$ cat src/rtl/ap_mem_pkg.sv
// rtl/ap_mem_pkg.sv - shared AP_total memory geometry and reader state encoding
package ap_mem_pkg;

  localparam int ELEMENT_WIDTH = 64;
  localparam int NO_OF_UNITS   = 8;
  localparam int ROW_WIDTH     = ELEMENT_WIDTH * NO_OF_UNITS;
  localparam int MEM_DEPTH     = 2001;
  localparam int ADDRESS_WIDTH = 32;

  typedef enum logic [1:0] {
    ST_IDLE   = 2'd0,
    ST_STREAM = 2'd1,
    ST_FLUSH  = 2'd2,
    ST_DONE   = 2'd3
  } reader_state_t;

endpackage

$ cat src/rtl/ap_total_stream_reader.sv
// rtl/ap_total_stream_reader.sv - AP_total row streamer; optional AP_TOTAL_READER_BOUNDS_CHECK_EN range rejection
module ap_total_stream_reader
  import ap_mem_pkg::*;
#(
  parameter int element_width = ELEMENT_WIDTH,
  parameter int no_of_units   = NO_OF_UNITS,
  parameter int address_width = ADDRESS_WIDTH
`ifdef AP_TOTAL_READER_BOUNDS_CHECK_EN
  ,
  parameter int mem_depth     = MEM_DEPTH
`endif
) (
  input  logic                                 clk,
  input  logic                                 reset_n,
  input  logic                                 start,
  input  logic [address_width-1:0]             base_address,
  input  logic [address_width-1:0]             length,
  output logic [address_width-1:0]             read_address,
  input  logic [element_width*no_of_units-1:0] memory_output,
  output logic [element_width*no_of_units-1:0] out_data,
  output logic                                 out_valid,
  input  logic                                 out_ready,
  output logic                                 out_last,
  output logic                                 busy,
  output logic                                 done,
  output logic                                 error
);

  reader_state_t              state;
  reader_state_t              next_state;
  logic [address_width-1:0]   remaining;
  logic                       capture;
  logic                       reject;

  // A new row may be taken whenever the output register is empty or being drained this cycle.
  assign capture = (state == ST_STREAM) && (!out_valid || out_ready);

`ifdef AP_TOTAL_READER_BOUNDS_CHECK_EN
  logic [address_width:0] end_row;
  assign end_row = {1'b0, base_address} + {1'b0, length};
  assign reject  = end_row > (address_width + 1)'(mem_depth);
`else
  assign reject  = 1'b0;
`endif

  assign busy = (state != ST_IDLE);
  assign done = (state == ST_DONE);

  // State register.
  always_ff @(posedge clk) begin
    if (!reset_n) begin
      state <= ST_IDLE;
    end else begin
      state <= next_state;
    end
  end

  // Next-state logic: rejected or empty commands go straight to DONE.
  always_comb begin
    next_state = state;
    case (state)
      ST_IDLE: begin
        if (start) begin
          if (reject || (length == '0)) begin
            next_state = ST_DONE;
          end else begin
            next_state = ST_STREAM;
          end
        end
      end
      ST_STREAM: begin
        if (capture && (remaining == address_width'(1))) begin
          next_state = ST_FLUSH;
        end
      end
      ST_FLUSH: begin
        if (out_valid && out_ready) begin
          next_state = ST_DONE;
        end
      end
      default: begin
        next_state = ST_IDLE;
      end
    endcase
  end

  // Address walk, row capture and output beat register; stalls leave everything untouched.
  always_ff @(posedge clk) begin
    if (!reset_n) begin
      read_address <= '0;
      remaining    <= '0;
      out_data     <= '0;
      out_valid    <= 1'b0;
      out_last     <= 1'b0;
    end else begin
      case (state)
        ST_IDLE: begin
          if (start && !reject && (length != '0)) begin
            read_address <= base_address;
            remaining    <= length;
          end
        end
        ST_STREAM: begin
          if (capture) begin
            out_data     <= memory_output;
            out_valid    <= 1'b1;
            out_last     <= (remaining == address_width'(1));
            read_address <= read_address + address_width'(1);
            remaining    <= remaining - address_width'(1);
          end
        end
        ST_FLUSH: begin
          if (out_valid && out_ready) begin
            out_valid <= 1'b0;
            out_last  <= 1'b0;
          end
        end
        default: begin
        end
      endcase
    end
  end

`ifdef AP_TOTAL_READER_BOUNDS_CHECK_EN
  // Rejection flag is latched per accepted start and held until the next one.
  always_ff @(posedge clk) begin
    if (!reset_n) begin
      error <= 1'b0;
    end else if ((state == ST_IDLE) && start) begin
      error <= reject;
    end
  end
`else
  assign error = 1'b0;
`endif

endmodule
$ cat config.mk
export PLATFORM = asap7
export DESIGN_NAME = ap_total_stream_reader
export DESIGN_NICKNAME = d
export VERILOG_FILES = /design/src/rtl/ap_mem_pkg.sv /design/src/rtl/ap_total_stream_reader.sv
export SDC_FILE = /design/constraint.sdc
export NUM_CORES = 1
export LEC_CHECK = 0
export BUFFER_PORTS_ARGS = -buffer_cell BUFx2_ASAP7_75t_R
export CELL_PAD_IN_SITES_DETAIL_PLACEMENT = 1
export CELL_PAD_IN_SITES_GLOBAL_PLACEMENT = 2
export CORE_AREA = 1 1 37.8 38
export CORNER = TC
export DETAILED_ROUTE_END_ITERATION = 6
export DIE_AREA = 0 0 38.8 39
export PLACE_DENSITY_LB_ADDON = 0.1
export SLEW_MARGIN = 20
export SYNTH_ARGS = -nofsm -noshare
export SYNTH_HDL_FRONTEND = slang
export SYNTH_SLANG_ARGS = --single-unit
export TNS_END_PERCENT = 10
$ cat constraint.sdc
# times in ps, capacitances in fF
create_clock -name clk -period 445 [get_ports clk]
set_input_delay 22.25 -clock clk [delete_from_list [all_inputs] [get_ports clk]]
set_output_delay 22.25 -clock clk [all_outputs]
set_load 0.5 [all_outputs]
# Word level (Yosys, flattened, before mapping)
# Cells that the tools add are included.
# op_classes
n_addsub	2
eq_ne	9
mux	16
reduce_logical	16
# ops
op	n
2-to-1 mux 32 bit	4
case mux 32 bit (2 select lines)	2
adder 32 x 1 -> 32 bit (second input constant)	1
equality test 32 x 1 -> 1 bit (second input constant)	1
logical NOT 32 bit	1
nonzero test 32 bit	1
subtractor 32 x 1 -> 32 bit (second input constant)	1
AND reduction 3 bit	3
2-to-1 mux 2 bit	4
!= test 2 bit (second input constant)	4
case mux 2 bit (3 select lines)	1
nonzero test 2 bit	3
equality test 2 bit (second input constant)	2
logical AND 1 bit	4
case mux 1 bit (2 select lines)	2
2-to-1 mux 1 bit	3
equality test 2 x 1 -> 1 bit (second input constant)	1
logical NOT 2 bit	1
!= test 2 x 1 -> 1 bit (second input constant)	1
AND reduction 2 bit	1
logical NOT 1 bit	1
logical OR 1 bit	1
# totals
regBits	580
inputBits	580
output_inout_bits	549
word_cells	49

# Longest topological paths before layout
# Gate-level depths: netlist of the first run.
# depth
ltp_word	6
depth_mapped	11

# Worst setup path before layout of the first run
# OpenSTA, ideal clock, no wires.
# synth_path
path_type	register to register
startpoint	reg read_address[13]
endpoint	reg read_address[31]
setup_ps	21.5
arrival_time_ps	314.1
required_time_ps	423.5
path_slack_ps	109.4
stages_incl_launch_ff	8
path_cell_list	DFFHQNx1 -> OR5x1 -> BUFx2 -> OR5x1 -> OR4x1 -> OR4x1 -> AO21x1 -> AOI21x1
# synth_between
elab_chain_cells	3
# synth_rtl
item	line	rtl
start, declared	ap_total_stream_reader.sv:18	output logic [address_width-1:0] read_address,
start signal, assigned	ap_total_stream_reader.sv:99	read_address <= base_address;
start signal, assigned	ap_total_stream_reader.sv:108	read_address <= read_address + address_width'(1);
adder 32 x 1 -> 32 bit	ap_total_stream_reader.sv:108	
2-to-1 mux 32 bit	ap_total_stream_reader.sv:104	if (capture) begin
case mux 32 bit (2 select lines)	ap_total_stream_reader.sv:96	case (state)
# Every way passes these cells. The select of a mux whose other input is x is not followed.
# A chain may end at the register's enable or synchronous reset.

# Final worst setup path of the first run
# layout_path
startpoint	reg state[0]
endpoint	reg out_data[510]
# layout_between
elab_chain_cells	3
# layout_rtl
item	line	rtl
start, declared	ap_total_stream_reader.sv:29	reader_state_t state;
start signal, assigned	ap_total_stream_reader.sv:54	state <= next_state;
equality test 2 x 1 -> 1 bit *	ap_total_stream_reader.sv:36, ap_total_stream_reader.sv:96	
logical AND 1 bit	ap_total_stream_reader.sv:36	assign capture = (state == ST_STREAM) && (!out_valid || out_ready);
AND reduction 2 bit (no line) *	-	
end signal, assigned	ap_total_stream_reader.sv:105	out_data <= memory_output;
end, declared	ap_total_stream_reader.sv:20	output logic [element_width*no_of_units-1:0] out_data,
# Mark *: on every way between the ends. The rest lies on a longest branch, timed or not.

==> results of run 1 <==
==> layer usage <==
metal / vias to the layer above / part of all wire [%] / wire [um] / track usage (%)
M1: 14900 / - / - / -
M2: 20300 / 36 / 5800 / 22.7
M3: 2179 / 46 / 7490 / 22.2
M4: 796 / 12 / 1900 / 7.73
M5: 4 / 6.8 / 1110 / 5.55
M6: 2 / 0 / 0 / 0
M7: - / 0.0061 / 1 / 0
==> sequential cells by signal, indices dropped and copies added (netlist names) <==
name / cells
out_valid: 1
state: 2
out_data: 512
remaining: 32
read_address: 32
out_last: 1
==> critical path: cells and delay by family (launching register included) <==
family	cells	cell delay [ps]
AOI/OAI and AO/OA	2	84
DFF	1	55
buffers and inverters	4	149
and+or+nand+nor	1	51
==> stage by stage <==
step                      total power, mW  cell area, sq um  utilization (%)  hold WS, ps  cells
after global routing                 4.87               587             43.5        -13.0   6012
after global placement               3.18               438             32.5         56.6   4112
after detailed placement             3.18               438             32.5         56.7   4112
final                                4.72               587             43.5        -4.38   6012
after CTS                            4.54               513             38.0        -55.2   5007
after floorplan                      2.76               357                -         35.5   2814
==> layout make-up <==
type	count	area [sq um]
Timing Repair Buffer	3017	222
Multi-Input combinational cell	1437	147
Inverter	576	25.2
Tie cell	1	0.0437
Clock buffer	55	13.4
Sequential cell	580	169
Tap cell	341	9.94
Clock inverter	5	0.671
Fill cell	9745	763
==> cells in the mapped netlist (all sizes together) (3+ instances only) <==
cell,count,area [sq um]
AO21,77,6.74
AO32,36,4.20
OR3,25,2.19
OA21,30,3.06
OAI22,3,0.437
AND5,6,0.700
NOR2,11,0.962
AND4,25,2.55
OR2,519,45.4
AOI221,5,1.02
OA211,532,62.1
AND3,19,1.66
OR4,21,2.14
AO221,4,0.583
AOI21,20,2.33
NAND2,28,2.45
INV,576,25.2
OR5,10,1.17
AO22,5,0.656
AND2,34,2.97
DFFHQN,580,169
OAI21,22,2.57
BUF,220,16.4
==> worst paths after layout <==
path                       from       endpoint  slack (ps)  cells after the start
setup reg to reg       state[0]  out_data[510]          61                      7
hold reg to reg   remaining[31]  remaining[31]          64                      1
hold / removal          reset_n  out_data[255]          -4                      3
setup / recovery       state[0]  out_data[510]          61                      7
==> cells by family (layout without fill, tap and decap cells) <==
group / Yosys count / after routing / share of synthesized area (%)
buffers and inverters: 796 / 3653 / 11.6
and+or+nand+nor: 698 / 698 / 17.4
DFF: 580 / 580 / 47.3
AOI/OAI and AO/OA: 736 / 736 / 23.5
other: 1 / 1 / 0.0122
xor gates and xnor gates: 3 / 3 / 0.135
==> where the power goes <==
group / switching (mW) / total, mW / leakage (nW) / internal [mW]
Clock: 0.591 / 1.21 / 21.0 / 0.623
Combinational: 0.633 / 1.60 / 398 / 0.970
Sequential: 0.0737 / 1.90 / 131 / 1.83
Total: 1.30 / 4.72 / 549 / 3.42
==> reports/summary.json, run 1 <==
{
  "run_status": {"value": "complete, but fails checks"},
  "violations_in_the_final_reports": {"value": "hold timing"},
  "headroom_to_the_max_slew_limit": {"value": 28.7, "unit": "%"},
  "cp_cell_sequence": {"value": "INVx1 > OA211x2 > BUFx6f > BUFx3 > OR2x2 > OA211x2 > BUFx2"},
  "dr.first_iter.drc_count": {"value": 607},
  "dominantRegCellSynth": {"value": "DFFHQNx1_ASAP7_75t_R"},
  "critPathMaxFanout": {"value": 75},
  "netlist_instances": {"value": 2814},
  "cts_hold_buf": {"value": 835},
  "finalNetCount": {"value": 6230},
  "ant_nets": {"value": 0},
  "drt-wirelength-per-cell": {"value": 2.71, "unit": "um"},
  "ys.warnings.count": {"value": 1},
  "numCtsBuffers": {"value": 37},
  "final_common_cell": {"value": "BUFx2_ASAP7_75t_R"},
  "post_synth_num_cell_types": {"value": 32},
  "crit_arrival": {"value": 474, "unit": "ps"},
  "clock_latency_late_sink": {"value": 100, "unit": "ps"},
  "h-tree-depth": {"value": 2},
  "max_clock_freq": {"value": 2600, "unit": "MHz"},
  "power_per_cell_area": {"value": 8030, "unit": "nW/um^2"},
  "drt-total-wl": {"value": 16300, "unit": "um"},
  "groute.usage.overall": {"value": 11.8, "unit": "%"},
  "start_util": {"value": 26.5, "unit": "%"},
  "share_of_post_route_cells_with_drive_strength_above_1": {"value": 74.0, "unit": "%"},
  "timing.setup.tns": {"value": 0, "unit": "ps"},
  "slew_viol_final": {"value": 0},
  "syn_to_layout_area_delta": {"value": 64.4, "unit": "%"},
  "cts_setup_buffers": {"value": 0},
  "hold-worst-slack": {"value": -4.38, "unit": "ps"},
  "core": {"value": 1350, "unit": "sq um"},
  "slowest_delay": {"value": 76, "unit": "ps"},
  "yosys_register_bits": {"value": 580},
  "grt_pass1_wl": {"value": 21400, "unit": "um"},
  "final_clock_period_utilization_by_the_worst_path": {"value": 86.3, "unit": "%"},
  "die_y": {"value": 39, "unit": "um"},
  "clock_tree_sinks": {"value": 580},
  "cts.path.max_buffers": {"value": 3},
  "tritoncts": {"value": "done"},
  "cp-start-kind": {"value": "flop"},
  "grt_start_max_net_pins": {"value": 150},
  "clk_transition_reported_paths": {"value": 16, "unit": "ps"},
  "mappedNetlistNets": {"value": 3394},
  "synth_area_per_cell": {"value": 0.127, "unit": "sq um"},
  "maxCapViolCount": {"value": 0},
  "ir_drop": {"value": 3.84, "unit": "mV"},
  "final_cell_mix": {"value": "BUFx2_ASAP7_75t_R, DFFHQNx1_ASAP7_75t_R, INVx1_ASAP7_75t_R, OA211x2_ASAP7_75t_R, OR2x2_ASAP7_75t_R"},
  "routabilityCongestion": {"value": 0.580},
  "detail_route.first_pass.iterations": {"value": 4},
  "drc_errors": {"value": 0},
  "grt.overflow.total": {"value": 0},
  "port_buffers": {"value": 1127},
  "root_buffer": {"value": "BUFx8_ASAP7_75t_R"},
  "power.leakage": {"value": 549, "unit": "nW"},
  "grt_pass1_vias": {"value": 31500},
  "via_count": {"value": 38200},
  "antenna-diode-count": {"value": 0},
  "hold_class": {"value": "primary input to flop"},
  "critical_path.endpoint_type": {"value": "flop"},
  "place_worst_setup_slack": {"value": 85.1, "unit": "ps"},
  "timing_worst_setup_path_type": {"value": "flop to flop"},
  "vias_per_cell": {"value": 6.35},
  "worst_margin_slew": {"value": 228, "unit": "ps"},
  "dp_hpwl": {"value": 11600, "unit": "um"},
  "synth.yosys.seq_area_share": {"value": 47.3, "unit": "%"},
  "setup_violations": {"value": 0},
  "synthesized_area": {"value": 357, "unit": "sq um"},
  "boundaryPins": {"value": 1129},
  "critical_path.slowest_cell": {"value": "BUFx3_ASAP7_75t_R"},
  "critPathRequiredTime": {"value": 535, "unit": "ps"},
  "width_of_the_chip": {"value": 38.8, "unit": "um"},
  "async_flop_share": {"value": 0, "unit": "%"},
  "final.min_clock_period": {"value": 384, "unit": "ps"},
  "fin_worst_skew": {"value": 11.2, "unit": "ps"},
  "rows": {"value": 136},
  "cts-resized-gates": {"value": 0},
  "design.die.area": {"value": 1510, "unit": "sq um"},
  "report.final.hold_viol_count": {"value": 6},
  "path_common_cell": {"value": "OA211x2_ASAP7_75t_R"},
  "rsz0062_at_grt": {"value": "false"},
  "worst_slack": {"value": 61.1, "unit": "ps"}
}
Note: power is estimated with default switching activity, not from simulation.
==> run 2, diff against run 1 <==
BUFFER_PORTS_ARGS = default   (was -buffer_cell BUFx2_ASAP7_75t_R)
CAP_MARGIN = 20   (was default)
DONT_BUFFER_PORTS = 1   (was default)
==> run 2 against run 1 <==
Net effect:
- critical path type unchanged
- setup slack got worse by 50 ps
- clock-buffer cell count is the same
- the flow finishes with violations (hold timing, slew limit)
- routed wire length down 9.4%
- flip-flop and latch count unchanged
- global-route usage is 1.1 points lower
- largest cell class is now flip-flops and latches
- sequential power hardly changed
==> reports/summary.json, run 2 (same netlist as run 1, synthesis figures left out) <==
{
  "boundaryPins": {"value": 1129},
  "drt-wirelength-per-cell": {"value": 3.37, "unit": "um"},
  "slowest_delay": {"value": 88, "unit": "ps"},
  "slew_viol_final": {"value": 73},
  "drc_errors": {"value": 0},
  "root_buffer": {"value": "BUFx8_ASAP7_75t_R"},
  "timing_worst_setup_path_type": {"value": "flop to flop"},
  "dp_hpwl": {"value": 10700, "unit": "um"},
  "filler_cell_count": {"value": 8099},
  "critical_path.reg2reg.endpoint": {"value": "out_data[234]"},
  "place.detailed.instances": {"value": 2975},
  "r2r_slack": {"value": 11, "unit": "ps"},
  "tritoncts": {"value": "done"},
  "rsz0062_at_grt": {"value": "false"},
  "groute.usage.overall": {"value": 10.7, "unit": "%"},
  "sequential_cell_area": {"value": 169, "unit": "sq um"},
  "syn_to_layout_area_delta": {"value": 31.4, "unit": "%"},
  "critPathLaunch": {"value": "state[0]"},
  "width_of_the_chip": {"value": 38.8, "unit": "um"},
  "critical_path.endpoint_type": {"value": "flop"},
  "violations_in_the_final_reports": {"value": "hold timing, slew limit"},
  "critPathMaxFanout": {"value": 66},
  "detail_route.first_pass.iterations": {"value": 4},
  "antenna-diode-count": {"value": 0},
  "setup_violations": {"value": 0},
  "run_status": {"value": "complete, but fails checks"},
  "vias_per_cell": {"value": 7.20},
  "critPathRequiredTime": {"value": 535, "unit": "ps"},
  "fin_worst_skew": {"value": 9.89, "unit": "ps"},
  "clk_transition_reported_paths": {"value": 17, "unit": "ps"},
  "critical_path.slowest_cell": {"value": "DFFHQNx1_ASAP7_75t_R"},
  "grt.overflow.total": {"value": 0},
  "grt_pass1_wl": {"value": 19100, "unit": "um"},
  "design.die.area": {"value": 1510, "unit": "sq um"},
  "final_clock_period_utilization_by_the_worst_path": {"value": 97.5, "unit": "%"},
  "share_of_post_route_cells_with_drive_strength_above_1": {"value": 63.5, "unit": "%"},
  "hold_class": {"value": "primary input to flop"},
  "clock_latency_late_sink": {"value": 100, "unit": "ps"},
  "finalNetCount": {"value": 4596},
  "grt_pass1_vias": {"value": 26400},
  "ir_drop": {"value": 4.02, "unit": "mV"},
  "numCtsBuffers": {"value": 37},
  "cp-start-kind": {"value": "flop"},
  "start_util": {"value": 26.5, "unit": "%"},
  "power_per_cell_area": {"value": 9430, "unit": "nW/um^2"},
  "whs_endpoint": {"value": "out_data[252]"},
  "power.leakage": {"value": 425, "unit": "nW"},
  "clock_tree_sinks": {"value": 580},
  "core": {"value": 1350, "unit": "sq um"},
  "final_cell_mix": {"value": "BUFx2_ASAP7_75t_R, DFFHQNx1_ASAP7_75t_R, INVx1_ASAP7_75t_R, OA211x2_ASAP7_75t_R, OR2x2_ASAP7_75t_R"},
  "post_layout_nonfiller_instances": {"value": 4382},
  "final.min_clock_period": {"value": 434, "unit": "ps"},
  "multi_input_gate_area_in_the_final_layout": {"value": 147, "unit": "sq um"},
  "h-tree-depth": {"value": 2},
  "dr.first_iter.drc_count": {"value": 557},
  "cp_cell_sequence": {"value": "INVx1 > OA211x2 > BUFx6f > BUFx6f > OR2x2 > OA211x2 > BUFx2 > BUFx2"},
  "reg2regPathDepth": {"value": 8},
  "timing.hold.worst_path_depth": {"value": 1},
  "drt-total-wl": {"value": 14800, "unit": "um"},
  "hold-worst-slack": {"value": -48.5, "unit": "ps"},
  "worst_hold_startpoint": {"value": "reset_n"},
  "maxCapViolCount": {"value": 0},
  "worst_margin_slew": {"value": 376, "unit": "ps"},
  "cts.path.max_buffers": {"value": 3},
  "final_common_cell": {"value": "BUFx2_ASAP7_75t_R"},
  "reg_top3": {"value": "out_data x512, read_address x32, remaining x32"},
  "largest_register_ff_count": {"value": 512},
  "report.final.hold_viol_count": {"value": 438},
  "max_clock_freq": {"value": 2300, "unit": "MHz"},
  "die_y": {"value": 39, "unit": "um"},
  "routabilityCongestion": {"value": 0.582},
  "max_flop_register": {"value": "out_data"},
  "rows": {"value": 136},
  "port_buffers": {"value": 0},
  "timing.setup.tns": {"value": 0, "unit": "ps"},
  "via_count": {"value": 31500},
  "headroom_to_the_max_slew_limit": {"value": -17.4, "unit": "%"},
  "crit_arrival": {"value": 524, "unit": "ps"},
  "r2r-start": {"value": "state[0]"},
  "ant_nets": {"value": 0},
  "grt_start_max_net_pins": {"value": 210}
}
[run 2: cell count changes in the layout (fill, tap and decap cells not counted), sizes merged]
cell / change
BUF: -1634
INV: +5
CKINVDC: -1
[run 2: worst max-delay path: cells and delay by family, from the launching register on]
family,cells,cell delay (ps)
buf+inv,5,145
compound gates,2,81
flops,1,88
simple gates,1,52
[run 2: metal layers]
metal	global-route usage, %	vias to the layer above	wire length (um)
M1	-	11600	-
M2	18.6	16900	4940
M3	20.1	2171	6620
M4	8.46	828	1910
M5	5.93	12	1280
M6	0.331	4	15
M7	0	-	0
[run 2: metrics by stage]
step                      cell area, sq um  util, %  hold WS (ps)  power [mW]  setup slack [ps]
after floorplan                        357        -          35.5        2.76               109
after global placement                 356     26.4          37.7        2.89              73.2
after detailed placement               356     26.4          37.6        2.90              64.6
after CTS                              416     30.8         -72.5        4.28              45.1
after global routing                   470     34.8         -57.0        4.57              3.96
final                                  470     34.8         -48.5        4.43              11.1
[run 2: final cells by class]
cell class / count / share of cell area (%)
tap: 341 / 2.12
clock buffer: 55 / 3.01
tie: 1 / 0.00931
clock inverter: 9 / 0.161
timing repair buffer: 1383 / 22.1
inverter: 576 / 5.37
multi-input combinational: 1437 / 31.2
sequential: 580 / 36.0
[run 2: what timing repair did]
item	in CTS	in global routing
hold buffers	610	731
hold endpoints to repair	580	580
gates resized for setup	0	0
setup buffers	0	0
[run 2: worst max path at each step]
stage                       end  depth (start not counted)  slack (ps)
6_report          out_data[234]                          8          11
3_5_place_dp      out_data[285]                          6          65
5_1_grt           out_data[331]                          9           4
2_1_floorplan  read_address[31]                          7         109
3_3_place_gp      out_data[378]                          6          73
4_1_cts           out_data[239]                          7          45
[run 2: report_power, final]
part | internal [mW] | switching [mW] | leakage (nW) | total (mW)
Clock | 0.669 | 0.591 | 22.7 | 1.26
Combinational | 0.727 | 0.539 | 272 | 1.27
Sequential | 1.83 | 0.0757 | 131 | 1.90
==> run 3, diff against run 2 <==
MAX_ROUTING_LAYER = M5   (was default)
==> run 3 against run 2 <==
Net effect:
- clock power increased by 4%
- critical endpoint is now out_data[138]
- sequential power about the same
- first-iteration DRC count increased by 7.5%
- global-route usage increased by 3.2 points
- final cell count decreased by 0.11%
- setup slack improved by 12 ps
- routed wire length decreased by 0.21%
- cell area increased by 0.34%
- hold slack improved by 1.1 ps
- the flow finishes with violations (hold timing)
==> reports/summary.json, run 3 (same netlist as run 1, synthesis figures left out) <==
{
  "power.sequential.fraction": {"value": 42.4, "unit": "%"},
  "critPathLaunch": {"value": "state[1]"},
  "path_common_cell": {"value": "OA211x2_ASAP7_75t_R"},
  "cp_top_family": {"value": "buffers and inverters"},
  "clockPowerShare": {"value": 29.2, "unit": "%"},
  "violations_in_the_final_reports": {"value": "hold timing"},
  "design.die.area": {"value": 1510, "unit": "sq um"},
  "via_count": {"value": 31300},
  "width_of_the_chip": {"value": 38.8, "unit": "um"},
  "reg2regPathDepth": {"value": 6},
  "h-tree-depth": {"value": 2},
  "timing.setup.tns": {"value": 0, "unit": "ps"},
  "r2r_slack": {"value": 24, "unit": "ps"},
  "clock_latency_late_sink": {"value": 100, "unit": "ps"},
  "detail_route.first_pass.iterations": {"value": 4},
  "design_power_total": {"value": 4.48, "unit": "mW"},
  "final.min_clock_period": {"value": 421, "unit": "ps"},
  "dp_hpwl": {"value": 10700, "unit": "um"},
  "drt-total-wl": {"value": 14700, "unit": "um"},
  "critical_path.slowest_cell": {"value": "DFFHQNx1_ASAP7_75t_R"},
  "headroom_to_the_max_slew_limit": {"value": 2.96, "unit": "%"},
  "clk_transition_reported_paths": {"value": 23, "unit": "ps"},
  "max_clock_freq": {"value": 2370, "unit": "MHz"},
  "critical_path.reg2reg.endpoint": {"value": "out_data[138]"},
  "tritoncts": {"value": "done"},
  "numCtsBuffers": {"value": 38},
  "run_status": {"value": "complete, but fails checks"},
  "timing.critical_path.buf_inv": {"value": 3},
  "dr.first_iter.drc_count": {"value": 599},
  "hold-worst-slack": {"value": -47.4, "unit": "ps"},
  "rows": {"value": 136},
  "worst_margin_slew": {"value": 311, "unit": "ps"},
  "syn_to_layout_area_delta": {"value": 31.9, "unit": "%"},
  "cts.path.max_buffers": {"value": 3},
  "slew_viol_final": {"value": 0},
  "cp-start-kind": {"value": "flop"},
  "die_y": {"value": 39, "unit": "um"},
  "power_per_cell_area": {"value": 9510, "unit": "nW/um^2"},
  "port_buffers": {"value": 0},
  "cp_cell_sequence": {"value": "OA211x2 > BUFx10 > BUFx24 > OR2x2 > OA211x2 > BUFx2"},
  "root_buffer": {"value": "BUFx8_ASAP7_75t_R"},
  "drc_errors": {"value": 0},
  "largest_register_ff_count": {"value": 512},
  "grt_pass1_wl": {"value": 19300, "unit": "um"},
  "swShare": {"value": 27.0, "unit": "%"},
  "critPathRequiredTime": {"value": 535, "unit": "ps"},
  "max_flop_register": {"value": "out_data"},
  "groute.usage.overall": {"value": 13.9, "unit": "%"},
  "drt-wirelength-per-cell": {"value": 3.37, "unit": "um"},
  "antenna-diode-count": {"value": 0},
  "hold_class": {"value": "primary input to flop"},
  "crit_path_end": {"value": "out_data[138]"},
  "setup_violations": {"value": 0},
  "intPower": {"value": 3.27, "unit": "mW"},
  "final_clock_period_utilization_by_the_worst_path": {"value": 94.7, "unit": "%"},
  "p_comb_share": {"value": 28.5, "unit": "%"},
  "core": {"value": 1350, "unit": "sq um"},
  "ir_drop": {"value": 3.42, "unit": "mV"},
  "fin_worst_skew": {"value": 11.3, "unit": "ps"},
  "rsz0062_at_grt": {"value": "false"},
  "share_of_post_route_cells_with_drive_strength_above_1": {"value": 63.5, "unit": "%"},
  "routabilityCongestion": {"value": 0.655},
  "vias_per_cell": {"value": 7.14},
  "report.final.hold_viol_count": {"value": 445},
  "switching_power": {"value": 1.21, "unit": "mW"},
  "start_util": {"value": 26.5, "unit": "%"},
  "ant_nets": {"value": 0},
  "cts-resized-gates": {"value": 0},
  "grt.overflow.total": {"value": 0},
  "r2r-start": {"value": "state[1]"},
  "critPathMaxFanout": {"value": 88},
  "clock_tree_sinks": {"value": 580},
  "maxCapViolCount": {"value": 0},
  "cts_setup_buffers": {"value": 0},
  "final_util": {"value": 34.9, "unit": "%"},
  "crit_arrival": {"value": 511, "unit": "ps"},
  "slowest_delay": {"value": 76, "unit": "ps"},
  "grt_pass1_vias": {"value": 26000},
  "power.leakage": {"value": 429, "unit": "nW"},
  "finalNetCount": {"value": 4592},
  "filler_cell_count": {"value": 8100},
  "boundaryPins": {"value": 1129},
  "final_common_cell": {"value": "BUFx2_ASAP7_75t_R"},
  "reg_top3": {"value": "out_data x512, read_address x32, remaining x32"},
  "final_cell_mix": {"value": "BUFx2_ASAP7_75t_R, DFFHQNx1_ASAP7_75t_R, INVx1_ASAP7_75t_R, OA211x2_ASAP7_75t_R, OR2x2_ASAP7_75t_R"},
  "timing_worst_setup_path_type": {"value": "flop to flop"},
  "critical_path.endpoint_type": {"value": "flop"},
  "grt_start_max_net_pins": {"value": 210},
  "timing.critical_path.depth": {"value": 6}
}
-- run 3: power by group through the flow --
stage,combinational (mW),sequential [mW],clock (mW)
finish,1.28,1.90,1.31
CTS,1.11,1.90,1.33
global route,1.34,1.91,1.37
global placement,0.952,1.95,0
detailed placement,0.958,1.95,0
floorplan,0.828,1.94,0
-- run 3: timing repair --
| item | in CTS | in global routing |
|---|---|---|
| endpoints found under the setup margin | 0 | 0 |
| hold buffers | 608 | 730 |
| hold endpoints to repair | 580 | 580 |
-- run 3: metal layers --
metal / vias to the layer above / global-route usage [%] / routed length (um)
M1: 11600 / - / -
M2: 16800 / 18.9 / 4940
M3: 2074 / 19.9 / 6630
M4: 799 / 8.60 / 1930
M5: 0 / 5.92 / 1230
M6: 0 / - / 0
M7: - / - / 0
-- run 3: layout make-up --
cell class	count	area, sq um	share of cell area (%)
Multi-Input combinational cell	1437	147	31.1
Clock inverter	5	0.787	0.167
Timing Repair Buffer	1378	104	22.2
Tie cell	1	0.0437	0.00928
Inverter	576	25.2	5.35
Sequential cell	580	169	35.9
Clock buffer	59	15.1	3.20
Tap cell	341	9.94	2.11
-- run 3: worst register-to-register path: stages (launching register included) --
cell	delay, ps
DFFHQNx1_ASAP7_75t_R	76
OA211x2_ASAP7_75t_R	70
BUFx10_ASAP7_75t_R	36
BUFx24_ASAP7_75t_R	90
OR2x2_ASAP7_75t_R	85
OA211x2_ASAP7_75t_R	36
BUFx2_ASAP7_75t_R	23
-- run 3: metrics by stage --
stage	setup WS [ps]	area, sq um	hold WS, ps	std cells
6_report	23.5	471	-47.4	4377
5_1_grt	10.1	471	-56.8	4377
4_1_cts	66.7	417	-72.6	3644
2_1_floorplan	109	357	35.5	2814
3_3_place_gp	81.3	355	38.3	2969
3_5_place_dp	82.1	357	38.1	2972
-- run 3: worst min path at each step --
stage | start | to | slack [ps] | cells after the start
CTS | memory_output[12] | out_data[12] | -73 | 1
finish | memory_output[243] | out_data[243] | -47 | 2
detailed placement | base_address[16] | read_address[16] | 38 | 2
floorplan | base_address[16] | read_address[16] | 35 | 2
global placement | base_address[16] | read_address[16] | 38 | 2
global route | reset_n | out_data[280] | -57 | 1
